$ cat config.mk
export PLATFORM = ihp-sg13g2
export DESIGN_NAME = fir_coeff_ctrl_flat
export DESIGN_NICKNAME = d
export VERILOG_FILES = /design/src/rtl/fir_coeff_ctrl_if.sv /design/src/rtl/fir_coeff_ctrl.sv /design/src/flat_wrapper.sv
export SDC_FILE = /design/constraint.sdc
export NUM_CORES = 1
export LEC_CHECK = 0
export BUFFER_PORTS_ARGS = -buffer_cell sg13g2_buf_2
export CORE_MARGIN = 20
export CORE_UTILIZATION = 28
export CTS_BUF_LIST = sg13g2_buf_4
export DETAILED_ROUTE_END_ITERATION = 8
export HOLD_SLACK_MARGIN = 0.03
export SLEW_MARGIN = 25
export SYNTH_ARGS = -nofsm -noshare
export SYNTH_HDL_FRONTEND = slang
export SYNTH_SLANG_ARGS = --single-unit
$ cat constraint.sdc
create_clock -name clk -period 3 [get_ports clk]
set_input_delay 0.6 -clock clk [delete_from_list [all_inputs] [get_ports clk]]
set_output_delay 0.6 -clock clk [all_outputs]
set_load 0.02 [all_outputs]
$ cat src/rtl/fir_coeff_ctrl_if.sv
// Host-side coefficient load port for fir_coeff_ctrl: valid/ready word stream plus
// commit and error-clear strobes.
interface fir_coeff_ctrl_if #(
    parameter int unsigned NBT_COEFF = 8
);
    logic                 i_wr_valid;
    logic                 o_wr_ready;
    logic [NBT_COEFF-1:0] i_wr_data;
    logic                 i_wr_last;
    logic                 i_commit;
    logic                 i_err_clr;

    modport master (
        output i_wr_valid, i_wr_data, i_wr_last, i_commit, i_err_clr,
        input  o_wr_ready
    );

    modport slave (
        input  i_wr_valid, i_wr_data, i_wr_last, i_commit, i_err_clr,
        output o_wr_ready
    );
endinterface

$ cat src/rtl/fir_coeff_ctrl.sv
// Runtime FIR coefficient controller: loads a shadow bank from the host, then swaps it into
// the active bus while holding the FIR disabled and flushing its delay line.
module fir_coeff_ctrl #(
    parameter int unsigned NUM_COEFF = 17,
    parameter int unsigned NBT_COEFF = 8,
    parameter int unsigned NBF_COEFF = 7
) (
    input  logic                           clk,
    input  logic                           i_reset_n,
    input  logic                           i_en,
    fir_coeff_ctrl_if.slave                host,
    output logic [NUM_COEFF*NBT_COEFF-1:0] o_coeff_bus,
    output logic                           o_fir_en,
    output logic                           o_fir_flush,
    output logic                           o_busy,
    output logic                           o_err
);
    localparam int unsigned CntW = $clog2(NUM_COEFF + 1);
    localparam int unsigned BusW = NUM_COEFF * NBT_COEFF;

    if (NBF_COEFF >= NBT_COEFF) begin : g_bad_fmt
        $error("NBF_COEFF must be smaller than NBT_COEFF");
    end

    typedef enum logic [2:0] {StIdle, StLoad, StFull, StSwap, StFlush} state_e;

    state_e          state_q, state_d;
    logic [CntW-1:0] cnt_q, cnt_d;
    logic [CntW-1:0] flush_q, flush_d;
    logic [BusW-1:0] shadow_q, shadow_d;
    logic [BusW-1:0] active_q, active_d;
    logic            err_q, err_d;
    logic            wr_ready, wr_fire, last_idx, len_err;
    logic            fir_en, fir_flush, busy;

    assign wr_fire  = host.i_wr_valid & wr_ready;
    // cnt is always zero in StIdle, so one compare covers both accepting states
    assign last_idx = (cnt_q == CntW'(NUM_COEFF - 1));

    always_ff @(posedge clk or negedge i_reset_n) begin
        if (!i_reset_n) begin
            state_q <= StIdle;
        end else begin
            state_q <= state_d;
        end
    end

    always_comb begin
        state_d = state_q;
        len_err = 1'b0;
        unique case (state_q)
            StIdle, StLoad: begin
                if (wr_fire) begin
                    if (last_idx && host.i_wr_last) begin
                        state_d = StFull;
                    end else if (last_idx || host.i_wr_last) begin
                        state_d = StIdle;
                        len_err = 1'b1;
                    end else begin
                        state_d = StLoad;
                    end
                end
            end
            StFull:  if (host.i_commit) state_d = StSwap;
            StSwap:  state_d = StFlush;
            StFlush: if (flush_q == CntW'(1)) state_d = StIdle;
            default: state_d = StIdle;
        endcase
    end

    always_comb begin
        wr_ready  = 1'b0;
        fir_en    = 1'b0;
        fir_flush = 1'b0;
        busy      = 1'b1;
        unique case (state_q)
            StIdle: begin
                wr_ready = 1'b1;
                fir_en   = i_en;
                busy     = 1'b0;
            end
            StLoad: begin
                wr_ready = 1'b1;
                fir_en   = i_en;
            end
            StFull:  fir_en = i_en;
            StSwap:  ;
            StFlush: fir_flush = 1'b1;
            default: ;
        endcase
    end

    // Reset gating keeps the host and FIR quiet while reset is held
    assign host.o_wr_ready = wr_ready & i_reset_n;
    assign o_fir_en        = fir_en & i_reset_n;
    assign o_fir_flush     = fir_flush;
    assign o_busy          = busy;
    assign o_err           = err_q;
    assign o_coeff_bus     = active_q;

    always_comb begin
        cnt_d    = cnt_q;
        flush_d  = flush_q;
        shadow_d = shadow_q;
        active_d = active_q;
        err_d    = err_q;
        if (wr_fire) begin
            for (int unsigned k = 0; k < NUM_COEFF; k++) begin
                if (cnt_q == CntW'(k)) shadow_d[k*NBT_COEFF +: NBT_COEFF] = host.i_wr_data;
            end
            cnt_d = len_err ? '0 : cnt_q + CntW'(1);
        end
        if (state_q == StSwap) begin
            active_d = shadow_q;
            flush_d  = CntW'(NUM_COEFF);
        end
        if (state_q == StFlush) begin
            flush_d = flush_q - CntW'(1);
            if (flush_q == CntW'(1)) cnt_d = '0;
        end
        if (len_err) begin
            err_d = 1'b1;
        end else if (host.i_err_clr) begin
            err_d = 1'b0;
        end
    end

    always_ff @(posedge clk or negedge i_reset_n) begin
        if (!i_reset_n) begin
            cnt_q    <= '0;
            flush_q  <= '0;
            shadow_q <= '0;
            active_q <= '0;
            err_q    <= 1'b0;
        end else begin
            cnt_q    <= cnt_d;
            flush_q  <= flush_d;
            shadow_q <= shadow_d;
            active_q <= active_d;
            err_q    <= err_d;
        end
    end
endmodule

$ cat src/flat_wrapper.sv
// flat-port wrapper written by rule: the top's interface ports become plain ports
module fir_coeff_ctrl_flat 
#(
    parameter int unsigned NUM_COEFF = 17,
    parameter int unsigned NBT_COEFF = 8,
    parameter int unsigned NBF_COEFF = 7
)
  (clk, i_reset_n, i_en, o_coeff_bus, o_fir_en, o_fir_flush, o_busy, o_err, host_i_wr_valid, host_i_wr_data, host_i_wr_last, host_i_commit, host_i_err_clr, host_o_wr_ready);
  fir_coeff_ctrl_if #(.NBT_COEFF(NBT_COEFF)) host_i ();
  input  logic clk;
  input  logic i_reset_n;
  input  logic i_en;
  output logic [NUM_COEFF*NBT_COEFF-1:0] o_coeff_bus;
  output logic o_fir_en;
  output logic o_fir_flush;
  output logic o_busy;
  output logic o_err;
  input wire logic [$bits(host_i.i_wr_valid)-1:0] host_i_wr_valid;
  input wire logic [$bits(host_i.i_wr_data)-1:0] host_i_wr_data;
  input wire logic [$bits(host_i.i_wr_last)-1:0] host_i_wr_last;
  input wire logic [$bits(host_i.i_commit)-1:0] host_i_commit;
  input wire logic [$bits(host_i.i_err_clr)-1:0] host_i_err_clr;
  output wire logic [$bits(host_i.o_wr_ready)-1:0] host_o_wr_ready;
  assign host_i.i_wr_valid = host_i_wr_valid;
  assign host_i.i_wr_data = host_i_wr_data;
  assign host_i.i_wr_last = host_i_wr_last;
  assign host_i.i_commit = host_i_commit;
  assign host_i.i_err_clr = host_i_err_clr;
  assign host_o_wr_ready = host_i.o_wr_ready;
  fir_coeff_ctrl #(.NUM_COEFF(NUM_COEFF), .NBT_COEFF(NBT_COEFF), .NBF_COEFF(NBF_COEFF)) u_core (.clk(clk), .i_reset_n(i_reset_n), .i_en(i_en), .host(host_i), .o_coeff_bus(o_coeff_bus), .o_fir_en(o_fir_en), .o_fir_flush(o_fir_flush), .o_busy(o_busy), .o_err(o_err));
endmodule
## Yosys cells after proc, flatten, opt, wreduce, memory -nomap -nowiden

Index checks and enable logic that the tools add are counted.

| operators by class | value |
|---|---|
| reductions and logical operators | 26 |
| multiplexer cells | 22 |
| equality and inequality tests | 24 |
| bitwise logic cells | 3 |
| add/sub/neg operators | 2 |

Operators by type and width:

| cell | count |
|---|---|
| 5-bit by 4-bit equality test with 1-bit output (second input constant) | 8 |
| 2-bit AND reduction | 17 |
| 5-bit 2-to-1 mux | 6 |
| 5-bit by 3-bit equality test with 1-bit output (second input constant) | 4 |
| 3-bit 2-to-1 mux | 4 |
| 3-bit one-hot mux with 4 select lines | 1 |
| 1-bit 2-to-1 mux | 11 |
| 5-bit by 1-bit equality test with 1-bit output (second input constant) | 2 |
| 5-bit by 2-bit equality test with 1-bit output (second input constant) | 2 |
| 3-bit by 2-bit equality test with 1-bit output (second input constant) | 2 |
| 5-bit by 1-bit adder with 5-bit output (second input constant) | 1 |
| 5-bit equality test (second input constant) | 1 |
| 5-bit logical NOT | 1 |
| 5-bit by 1-bit subtractor with 5-bit output (second input constant) | 1 |
| 2-bit by 1-bit != test with 1-bit output (second input constant) | 2 |
| 2-bit nonzero test | 2 |
| 1-bit AND | 3 |
| 3-bit by 1-bit equality test with 1-bit output (second input constant) | 1 |
| 3-bit equality test (second input constant) | 1 |
| 3-bit logical NOT | 1 |
| 3-bit AND reduction | 1 |
| 3-bit OR reduction | 1 |
| 2-bit != test (second input constant) | 1 |
| 2-bit OR reduction | 1 |
| other kinds (2) | 2 |

| storage, ports and cells | value |
|---|---|
| input bits | 15 |
| output and inout port bits | 141 |
| register bits | 286 |
| logic and storage cells | 99 |

## Depth between registers and ports, before layout

Gate-level depths: netlist of the first run.

| depth | value |
|---|---|
| depth after elaboration | 10 |
| mapped depth | 7 |

## Least setup slack after synthesis of the first run

OpenSTA, ideal clock, no wires.

| path | value |
|---|---|
| path type | input port to output port |
| start point | input i_en |
| end point | output o_fir_en |
| stages | 1 |
| setup slack | 1601 ps |
| data arrival time | 799 ps |
| path through | and4_1 |

| between the ends | value |
|---|---|
| word-level cells in the longest chain between the ends | 2 |

Ends and longest elaborated chain:

| what | line | text |
|---|---|---|
| start: declaration | flat_wrapper.sv:12 | `input logic i_en;` |
| 1-bit 2-to-1 mux | fir_coeff_ctrl.sv:76 | `unique case (state_q)` |
| 1-bit AND | fir_coeff_ctrl.sv:95 | `assign o_fir_en = fir_en & i_reset_n;` |
| end: declaration | flat_wrapper.sv:14 | `output logic o_fir_en;` |

Every way passes these cells.

## Worst setup path after layout of the first run

| path | value |
|---|---|
| start point | register u_core.state_q[2] |
| end point | output o_fir_flush |

| between the ends | value |
|---|---|
| word-level cells in the longest chain between the ends | 2 |

Ends and longest elaborated chain:

| what | line | text |
|---|---|---|
| start: declaration | fir_coeff_ctrl.sv:27 | `state_e state_q, state_d;` |
| start signal: assignment | fir_coeff_ctrl.sv:42 | `state_q <= StIdle;` |
| start signal: assignment | fir_coeff_ctrl.sv:44 | `state_q <= state_d;` |
| 3-bit equality test | fir_coeff_ctrl.sv:76 |  |
| 1-bit 2-to-1 mux | fir_coeff_ctrl.sv:76 |  |
| end: declaration | flat_wrapper.sv:15 | `output logic o_fir_flush;` |

Every way passes these cells.

==> metrics, run 1 <==
run status complete, no violations; Fin. Hold Viols 0; pwr dens a little under 400 nW/µm²; Post-CTS Resized 0; Max transition margin 75.8%; CTS H-tree lvls 3; critical path required time around 2.4 ns; maxcap violations 0; slowest library cell on the worst path nor3_1; fmax approximately 520 MHz; FF/Latch Area between 10000 and 15000 µm²; Final Skew about 0.022 ns; Die X between 300 and 400 µm; worst path arrival time 1.34 ns; syn_area_per_cell between 20 and 30 µm²; XOR/XNOR share of the synthesized area less than 1%; Residual DRC 0; CTS tree done; synth top area cells dfrbpq_1, mux2_1, buf_2; CTS Root Cell buf_4; Worst R2R End u_core.shadow_q[55]; Hold WC Path Type reg -> reg; WL final around 41000 µm; Clock Sinks between 200 and 300; compound-gate portion of the synthesized area 0.363%; largest net degree at the start of global routing 9; synthesized area roughly 20000 µm²; Post-CTS Setup Inserts 0; sequential share of the synthesized area 68.4%; setup TNS 0 ns; hpwl dp 30900 µm; per-cell routed wire length between 40 and 50 µm; Synth Register Bits ~290; fin crit period about 1.9 ns; grt ovf 0; top-count cell post-synth dfrbpq_1; max-fanout violation count 0; CP Class reg -> out; maximum vdd drop 0.00501 V; hold_sp u_core.flush_q[2]; largest buffer count on any clock path 3; # IOs ~160; Finished Layout Cells 993; Mapped Cells about 700; # fillers 4457; simple-gate share of the synthesized area 3.17%; port bufs 155; most instantiated cells after synthesis dfrbpq_1, mux2_1, buf_1, buf_2, nor2_1; hold path depth 2; reg2reg start u_core.state_q[2]; Most used DFF post-synth dfrbpq_1; final period utilization 64.6%; num tapcells 0; Leak Pwr around 3200 nW; CP peak stage delay 0.36 ns; reg2reg path depth 5; Synth top area share approximately 70%; first-pass GRT wire length about 60000 µm; clock latency on the worst-skew pair roughly 0.42 ns; syn nets ~720; Tot Pwr about 9 mW; multi-input logic area between 5000 and 6000 µm²; Placed Cells roughly 900; critical path cell sequence inv_1, nor3_1, buf_2; Final ANT Viol Nets 0; hold endpoint u_core.flush_q[2]; Detailed Routing Iterations Pass 1 4; clock buffer count from CTS 61; vias per cell a little over 6; Final setup viols 0; Hold-fix buffers, CTS 0; Critical Path Start Type flip-flop; core area around 72000 µm²; main combinational cell family by area after synthesis multiplexers; DRT iter0 DRCs between 150 and 200; dominant cell type by area after synthesis dfrbpq_1; final standard cell utilization of the core between 30% and 40%; post-synthesis mux area share 24.3%; Synth cell types 33; # rows 70; Nets ~980; clock-pin slew on the worst setup and hold paths 0.04 ns; die height around 310 µm; Max Transition Viols Final 0; Setup crit end kind primary output; initial antenna violation count 0; vias post-DR around 6100; Initial Utilization 28.7%; gpl congestion 0.541; Worst R2R Setup Slack roughly 1.2 ns; total die area 96500 µm²; Yosys Warn Count 1; RSZ-0062 raised after global routing no; crit-path max FO 6; hold_ws between 0.2 and 0.3 ns; Total GRT Usage between 5 and 6%; Area Overhead vs Synth 12.7%; actual slew at the worst max-slew pin approximately 0.61 ns; ANT cells 0; vias in the first global route between 6000 and 7000; share of cells above drive strength 1 ~24%
## how the worst max path moves through the flow
stage                 startpoint                  end  slack [ns]
3_3_place_gp     host_i_wr_valid  u_core.shadow_q[50]        0.91
5_1_grt        u_core.state_q[2]          o_fir_flush        0.92
6_report       u_core.state_q[2]          o_fir_flush        1.06
2_1_floorplan               i_en             o_fir_en        1.60
4_1_cts        u_core.state_q[2]          o_fir_flush        1.05
3_5_place_dp     host_i_wr_valid  u_core.shadow_q[50]        0.89
## through the flow
stage / instance area, µm² / setup slack [ns]
after floorplan: 20500 / 1.60
after global placement: 22000 / 0.911
after detailed placement: 22000 / 0.889
after CTS: 23100 / 1.05
after global routing: 23100 / 0.920
final: 23100 / 1.06
## report_power, final
part | switching (mW) | internal (mW)
Clock | 0.932 | 0.837
Sequential | 0.262 | 6.08
Combinational | 0.366 | 0.477
## cell families (layout without fill, tap and decap cells)
group	count (synthesis)	count (layout)
compound gates	7	7
xor+xnor	7	7
buf+inv	64	348
flops	286	286
mux	275	275
simple gates	70	70
## flip-flops by register name, summed over array words and instances (netlist names)
signal and flops:
u_core.o_coeff_bus 136, u_core.shadow_q 136, u_core.cnt_q 5, u_core.flush_q 5
u_core.state_q 3, u_core.o_err 1
## final cells by class
type                            instances  share of cell area, %
Multi-Input combinational cell        359                   25.2
Sequential cell                       286                   60.6
Inverter                                8                  0.196
Timing Repair Buffer                  248                   9.09
Clock inverter                         27                  0.817
Clock buffer                           65                   4.08
## critical path: cells and delay by family (launching register included)
family                 cells  cell delay (ns)
and+or+nand+nor            1             0.36
buffers and inverters      2             0.32
DFF                        1             0.25
## layer usage
metal,wire length [µm],global-route usage (%)
Metal2,20300,12.1
Metal3,20200,9.92
Metal4,123,0
Metal5,0,0
## cell usage in the layout (no fill, tap or decap), types with 4 or more instances in the layout
| cell type | count |
|---|---|
| dfrbpq_1 | 286 |
| xnor2_1 | 5 |
| nor3_1 | 9 |
| inv_1 | 21 |
| nand4_1 | 5 |
| mux2_1 | 275 |
| inv_2 | 9 |
| buf_2 | 158 |
| inv_4 | 5 |
| nor2_1 | 17 |
| buf_1 | 88 |
| nor2b_1 | 4 |
| buf_4 | 67 |
| nand2_1 | 8 |
| and2_1 | 5 |
| nand2b_1 | 7 |
(Power assumes the default switching activity.)
==> inputs of run 2 (changes only) <==
- clock period: 3 -> 1.9 ns (I/O delays scaled with it)
==> metrics, run 2 (synthesis gave the netlist of run 1 again) <==
Fin. Hold Viols 0 (unchanged); clock latency on the worst-skew pair 0.43 ns (about the same); die height 311 µm (unchanged); ANT cells 0 (unchanged); grt ovf 0 (unchanged); hold_ws 0.150 ns (-0.148 ns); maximum vdd drop 0.00536 V (+6.9%); WL final 40400 µm (-0.64%); Worst R2R End u_core.shadow_q[129]; commonest non-fill, non-tap cells in the layout dfrbpq_1, mux2_1, buf_2; Total GRT Usage 5.44% (-0.030 points); Max transition margin 81.1% (+5.3 points); num tapcells 0 (unchanged); # IOs 156 (unchanged); setup TNS 0 ns (unchanged); DRT iter0 DRCs 179 (+14%); vias per cell 6.04 (-2.3%); Die X 311 µm (unchanged); crit-path max FO 6 (unchanged); max-fanout violation count 0 (unchanged); Final ANT Viol Nets 0 (unchanged); hpwl dp 30600 µm (-0.90%); clock buffer count from CTS 61 (unchanged); Worst R2R Setup Slack 0.36 ns (-0.87 ns); worst path arrival time 1.32 ns (-0.02 ns); reg2reg start u_core.state_q[1]; Post-CTS Setup Inserts 0 (unchanged); clock-pin slew on the worst setup and hold paths 0.05 ns (about the same); pwr dens 609 nW/µm² (+57%); total die area 96500 µm² (unchanged); # fillers 4451 (-0.13%); vias post-DR 6200 (+0.99%); RSZ-0062 raised after global routing no; Area Overhead vs Synth 14.1%; Hold WC Path Type in -> reg; final standard cell utilization of the core 32.7% (+0.41 points); hold path depth 3 (+1); CTS H-tree lvls 3 (unchanged); critical path required time 1.52 ns (-0.88 ns); per-cell routed wire length 39.3 µm (-3.8%); Residual DRC 0 (unchanged); port bufs 155 (unchanged); Final Skew 0.0298 ns (+0.00728 ns); hold endpoint u_core.o_err; Finished Layout Cells 1026 (+3.3%); maxcap violations 0 (unchanged); vias in the first global route 7000 (+0.75%); CTS Root Cell buf_4; # rows 70 (unchanged); hold_sp host_i_err_clr; core area 71500 µm² (unchanged); reg2reg path depth 6 (+1); share of cells above drive strength 1 24.9% (+0.58 points); fmax 587 MHz; Final setup viols 0 (unchanged); most common cell after layout, fill and taps aside dfrbpq_1; Setup crit end kind primary output; run status complete, no violations; fin crit period roughly 1.7 ns; Clock Sinks 286 (unchanged); Detailed Routing Iterations Pass 1 4 (unchanged); CP Class reg -> out; final period utilization 89.7%; Critical Path Start Type flip-flop; Initial Utilization 28.7% (unchanged); Leak Pwr 3150 nW (-0.53%); Max Transition Viols Final 0 (unchanged); initial antenna violation count 0 (unchanged); Placed Cells 924 (+2.6%); first-pass GRT wire length 58300 µm (-0.15%); CTS tree done; largest buffer count on any clock path 3 (unchanged); Nets 1002 (+2.3%); actual slew at the worst max-slew pin 0.475 ns (-0.133 ns); largest net degree at the start of global routing 9 (unchanged); gpl congestion 0.539 (-0.43%)
[run 2: changes by cell type in the layout (fill, tap and decap cells not counted)]
cell	change
nor3_1	-1
inv_1	+5
buf_2	+5
nor3_2	+1
inv_4	+1
buf_4	+1
buf_1	+15
buf_8	+2
inv_2	+4
[run 2: report_power, final]
group	switching, mW	internal [mW]
sequential	0.424	9.60
clock	1.53	1.35
combinational	0.574	0.761
total	2.53	11.7
[run 2: layout make-up]
type | instances | area, µm² | area share (%)
Sequential cell | 286 | 14000 | 59.9
Timing Repair Buffer | 271 | 2320 | 9.90
Clock inverter | 37 | 256 | 1.09
Multi-Input combinational cell | 359 | 5820 | 24.9
Clock buffer | 65 | 943 | 4.03
Inverter | 8 | 45.4 | 0.194
[run 2: repair_timing]
action                                 4_1_cts  5_1_grt
setup endpoints to repair                    0        1
resized for setup                            0        1
endpoints found under the hold margin        0        0
hold buffers                                 0        0
[run 2: worst max path at each step]
stage | depth (start not counted) | start | end | slack [ns]
global placement | 5 | host_i_wr_valid | u_core.shadow_q[129] | 0.41
CTS | 3 | u_core.state_q[2] | o_fir_flush | 0.15
finish | 5 | u_core.state_q[1] | host_o_wr_ready | 0.20
floorplan | 5 | host_i_wr_valid | u_core.shadow_q[7] | 0.75
global route | 5 | u_core.state_q[1] | host_o_wr_ready | 0.06
detailed placement | 6 | u_core.state_q[1] | u_core.shadow_q[130] | 0.38
[run 2: per-layer routing]
layer   wire (µm)  part of all wire [%]  track usage [%]
Metal2      20500                    51             12.3
Metal3      19800                    49             9.68
Metal4        114                  0.28                0
Metal5          0                     0                0
[run 2: critical path: stages, from the launching register on]
cell	delay (ns)
dfrbpq_1	0.22
buf_1	0.13
nor2_2	0.12
buf_1	0.18
and2_1	0.13
buf_2	0.11
[run 2: stage by stage]
stage	setup slack, ns	area (µm²)	power (mW)
6_report	0.196	23400	14.2
5_1_grt	0.0614	23400	14.7
4_1_cts	0.145	23400	14.3
3_5_place_dp	0.385	22200	11.5
3_3_place_gp	0.414	22200	11.5
2_1_floorplan	0.751	20500	10.9
==> inputs of run 3 (changes only) <==
- ABC_AREA: not set -> 1
- CORE_MARGIN: 20 -> not set
- CTS_CLUSTER_DIAMETER: not set -> 150
==> metrics, run 3 <==
core area 72800 µm² (+1.8%); die height 307 µm (-1.2%); # IOs 156 (unchanged); top-count cell post-synth dfrbpq_1; final period utilization 84.0% (-5.6 points); Placed Cells 1190 (+29%); ANT cells 0 (unchanged); Net Sw Frac 19.1% (+1.4 points); crit-path max FO 3 (-3); vias post-DR 7508 (+21%); CP peak stage delay 0.22 ns (about the same); largest net degree at the start of global routing 9 (unchanged); Synth Register Bits 286 (unchanged); Logic pwr share 10.4% (+1.0 points); Pint 11.3 mW (-3.6%); Area Overhead vs Synth 13.2%; Critical Path Start Type flip-flop; Yosys Warn Count 1 (unchanged); Post-CTS Setup Inserts 0 (unchanged); DRT iter0 DRCs 286 (+60%); grt ovf 0 (unchanged); synthesized area 20700 µm² (+0.93%); vias per cell 6.05 (+0.20%); syn nets 953 (+32%); Setup crit end kind primary output; pwr dens 596 nW/µm² (-2.0%); Initial Utilization 28.4% (-0.24 points); final standard cell utilization of the core 32.2% (-0.55 points); per-cell routed wire length 33.9 µm (-14%); maximum vdd drop 0.00736 V (+37%); WL final 42000 µm (+4.2%); slowest library cell on the worst path dfrbpq_1; vias in the first global route 8138 (+16%); RSZ-0062 raised after global routing no; Place WS 0.341 ns (-0.0439 ns); setup TNS 0 ns (unchanged); fmax 626 MHz (+6.7%); Final WS setup 0.303 ns (+0.107 ns); GR Util Metal3 9.92% (+0.24 points); maxcap violations 0 (unchanged); most instantiated cells after synthesis dfrbpq_1, nand2_1, mux2_1, o21ai_1, nand3_1; reg2reg path depth 6 (unchanged); post-route cell area 23400 µm² (about the same); sequential share of the synthesized area 67.7% (-0.63 points); Die X 307 µm (-1.2%); clock latency on the worst-skew pair 0.40 ns (-0.03 ns); commonest non-fill, non-tap cells in the layout dfrbpq_1, nand2_1, buf_2; Most used DFF post-synth dfrbpq_1; gpl congestion 0.480 (-11%); num tapcells 0 (unchanged); synth top area cells dfrbpq_1, mux2_1, nand2_1; Final setup viols 0 (unchanged); Leak Pwr 3200 nW (+1.8%); clock-pin slew on the worst setup and hold paths 0.05 ns (about the same); clock share of power 16.2% (-4.0 points); total die area 94100 µm² (-2.4%); Post-CTS Resized 0 (unchanged); clock buffer count from CTS 45 (-26%); largest buffer count on any clock path 3 (unchanged); most common cell after layout, fill and taps aside dfrbpq_1; CTS H-tree lvls 3 (unchanged); share of cells above drive strength 1 19.4% (-5.4 points); grt Metal4 use 0.0813% (+0.081 points); Final ANT Viol Nets 0 (unchanged); Post-DP Area 22700 µm² (+2.3%); critical path required time 1.52 ns (about the same); port bufs 155 (unchanged); # fillers 4659 (+4.7%); worst path arrival time 1.22 ns (-0.10 ns); Synth top area share 67.7% (-0.63 points); critical path cell sequence inv_1, nor2_1, nand2_1, nand2_1, nand3_1, inv_1, buf_2; Nets 1252 (+25%); Detailed Routing Iterations Pass 1 4 (unchanged); Psw 2.67 mW (+5.6%); Max Transition Viols Final 0 (unchanged); Mapped Cells 938 (+32%); max-fanout violation count 0 (unchanged); Total GRT Usage 5.82% (+0.38 points); Synth cell types 23 (-30%); sequential power share 73.4% (+3.0 points); dominant cell type by area after synthesis dfrbpq_1; CTS Root Cell buf_4; Residual DRC 0 (unchanged); syn_area_per_cell 22.1 µm² (-24%); hold path depth 2 (-1); Fin. Hold Viols 0 (unchanged); Final Skew 0.0223 ns (-0.00752 ns); hpwl dp 32600 µm (+6.6%); run status complete, no violations; first-pass GRT wire length 62400 µm (+7.0%); Global Route Metal2 Usage 13.6% (+1.3 points); Finished Layout Cells 1240 (+21%); multi-input logic area 5950 µm² (+2.2%); Max transition margin 83.6% (+2.5 points); fin crit period 1.60 ns (-0.107 ns); # rows 71 (+1.4%); CP Class reg -> out; global route hottest layer Metal2; Hold-fix buffers, CTS 0 (unchanged); FF/Latch Area 14000 µm² (unchanged); Clock Sinks 286 (unchanged); initial antenna violation count 0 (unchanged); Hold WC Path Type in -> reg; actual slew at the worst max-slew pin 0.412 ns (-0.0623 ns); CTS tree done
==> run 3: critical path: cells and delay by family, from the launching register on <==
family / cells / cell delay, ns
buffers and inverters: 3 / 0.21
AND/OR/NAND/NOR: 4 / 0.40
flip-flops: 1 / 0.22
==> run 3: per-stage QoR <==
step	power [mW]	hold WS (ns)
global placement	11.8	0.277
finish	14.0	0.111
global route	14.5	0.0502
detailed placement	11.9	0.278
floorplan	11.1	0.263
CTS	14.0	0.0829
==> run 3: power by group through the flow <==
stage               sequential [mW]  combinational [mW]  clock [mW]
floorplan                      10.3               0.896           0
global placement               10.4                1.41           0
detailed placement             10.4                1.46           0
CTS                            10.3                1.47        2.31
global route                   10.3                1.65        2.53
finish                         10.2                1.45        2.27
==> run 3: area by class of cell <==
cell class	instances	share of cell area, %
timing repair buffer	304	10.9
clock buffer	49	3.04
inverter	33	0.767
sequential	286	59.8
clock inverter	1	0.0310
multi-input combinational	567	25.4
==> run 3: cells by family (layout without fill, tap and decap cells) <==
logic type,after synthesis,after routing,synth area share [%]
AOI/OAI and AO/OA,96,96,4.23
muxes,128,128,11.2
and+or+nand+nor,341,341,13.2
buffers and inverters,85,387,3.51
xor gates and xnor gates,2,2,0.140
DFF,286,286,67.7
==> run 3: path summary, 6_finish.rpt <==
check	startpoint	end	slack (ns)
setup reg to reg	u_core.cnt_q[3]	u_core.shadow_q[86]	0.51
hold / removal	host_i_err_clr	u_core.o_err	0.11
hold reg to reg	u_core.shadow_q[30]	u_core.shadow_q[30]	0.29
min in group asynchronous	i_reset_n	u_core.o_err	0.29
max in group asynchronous	i_reset_n	u_core.o_coeff_bus[100]	0.85
setup / recovery	u_core.state_q[1]	o_fir_en	0.30
==> run 3: layer usage <==
metal	routed length [µm]	vias up
Metal1	-	3969
Metal2	21700	3444
Metal3	19600	90
Metal4	748	5
Metal5	10	-
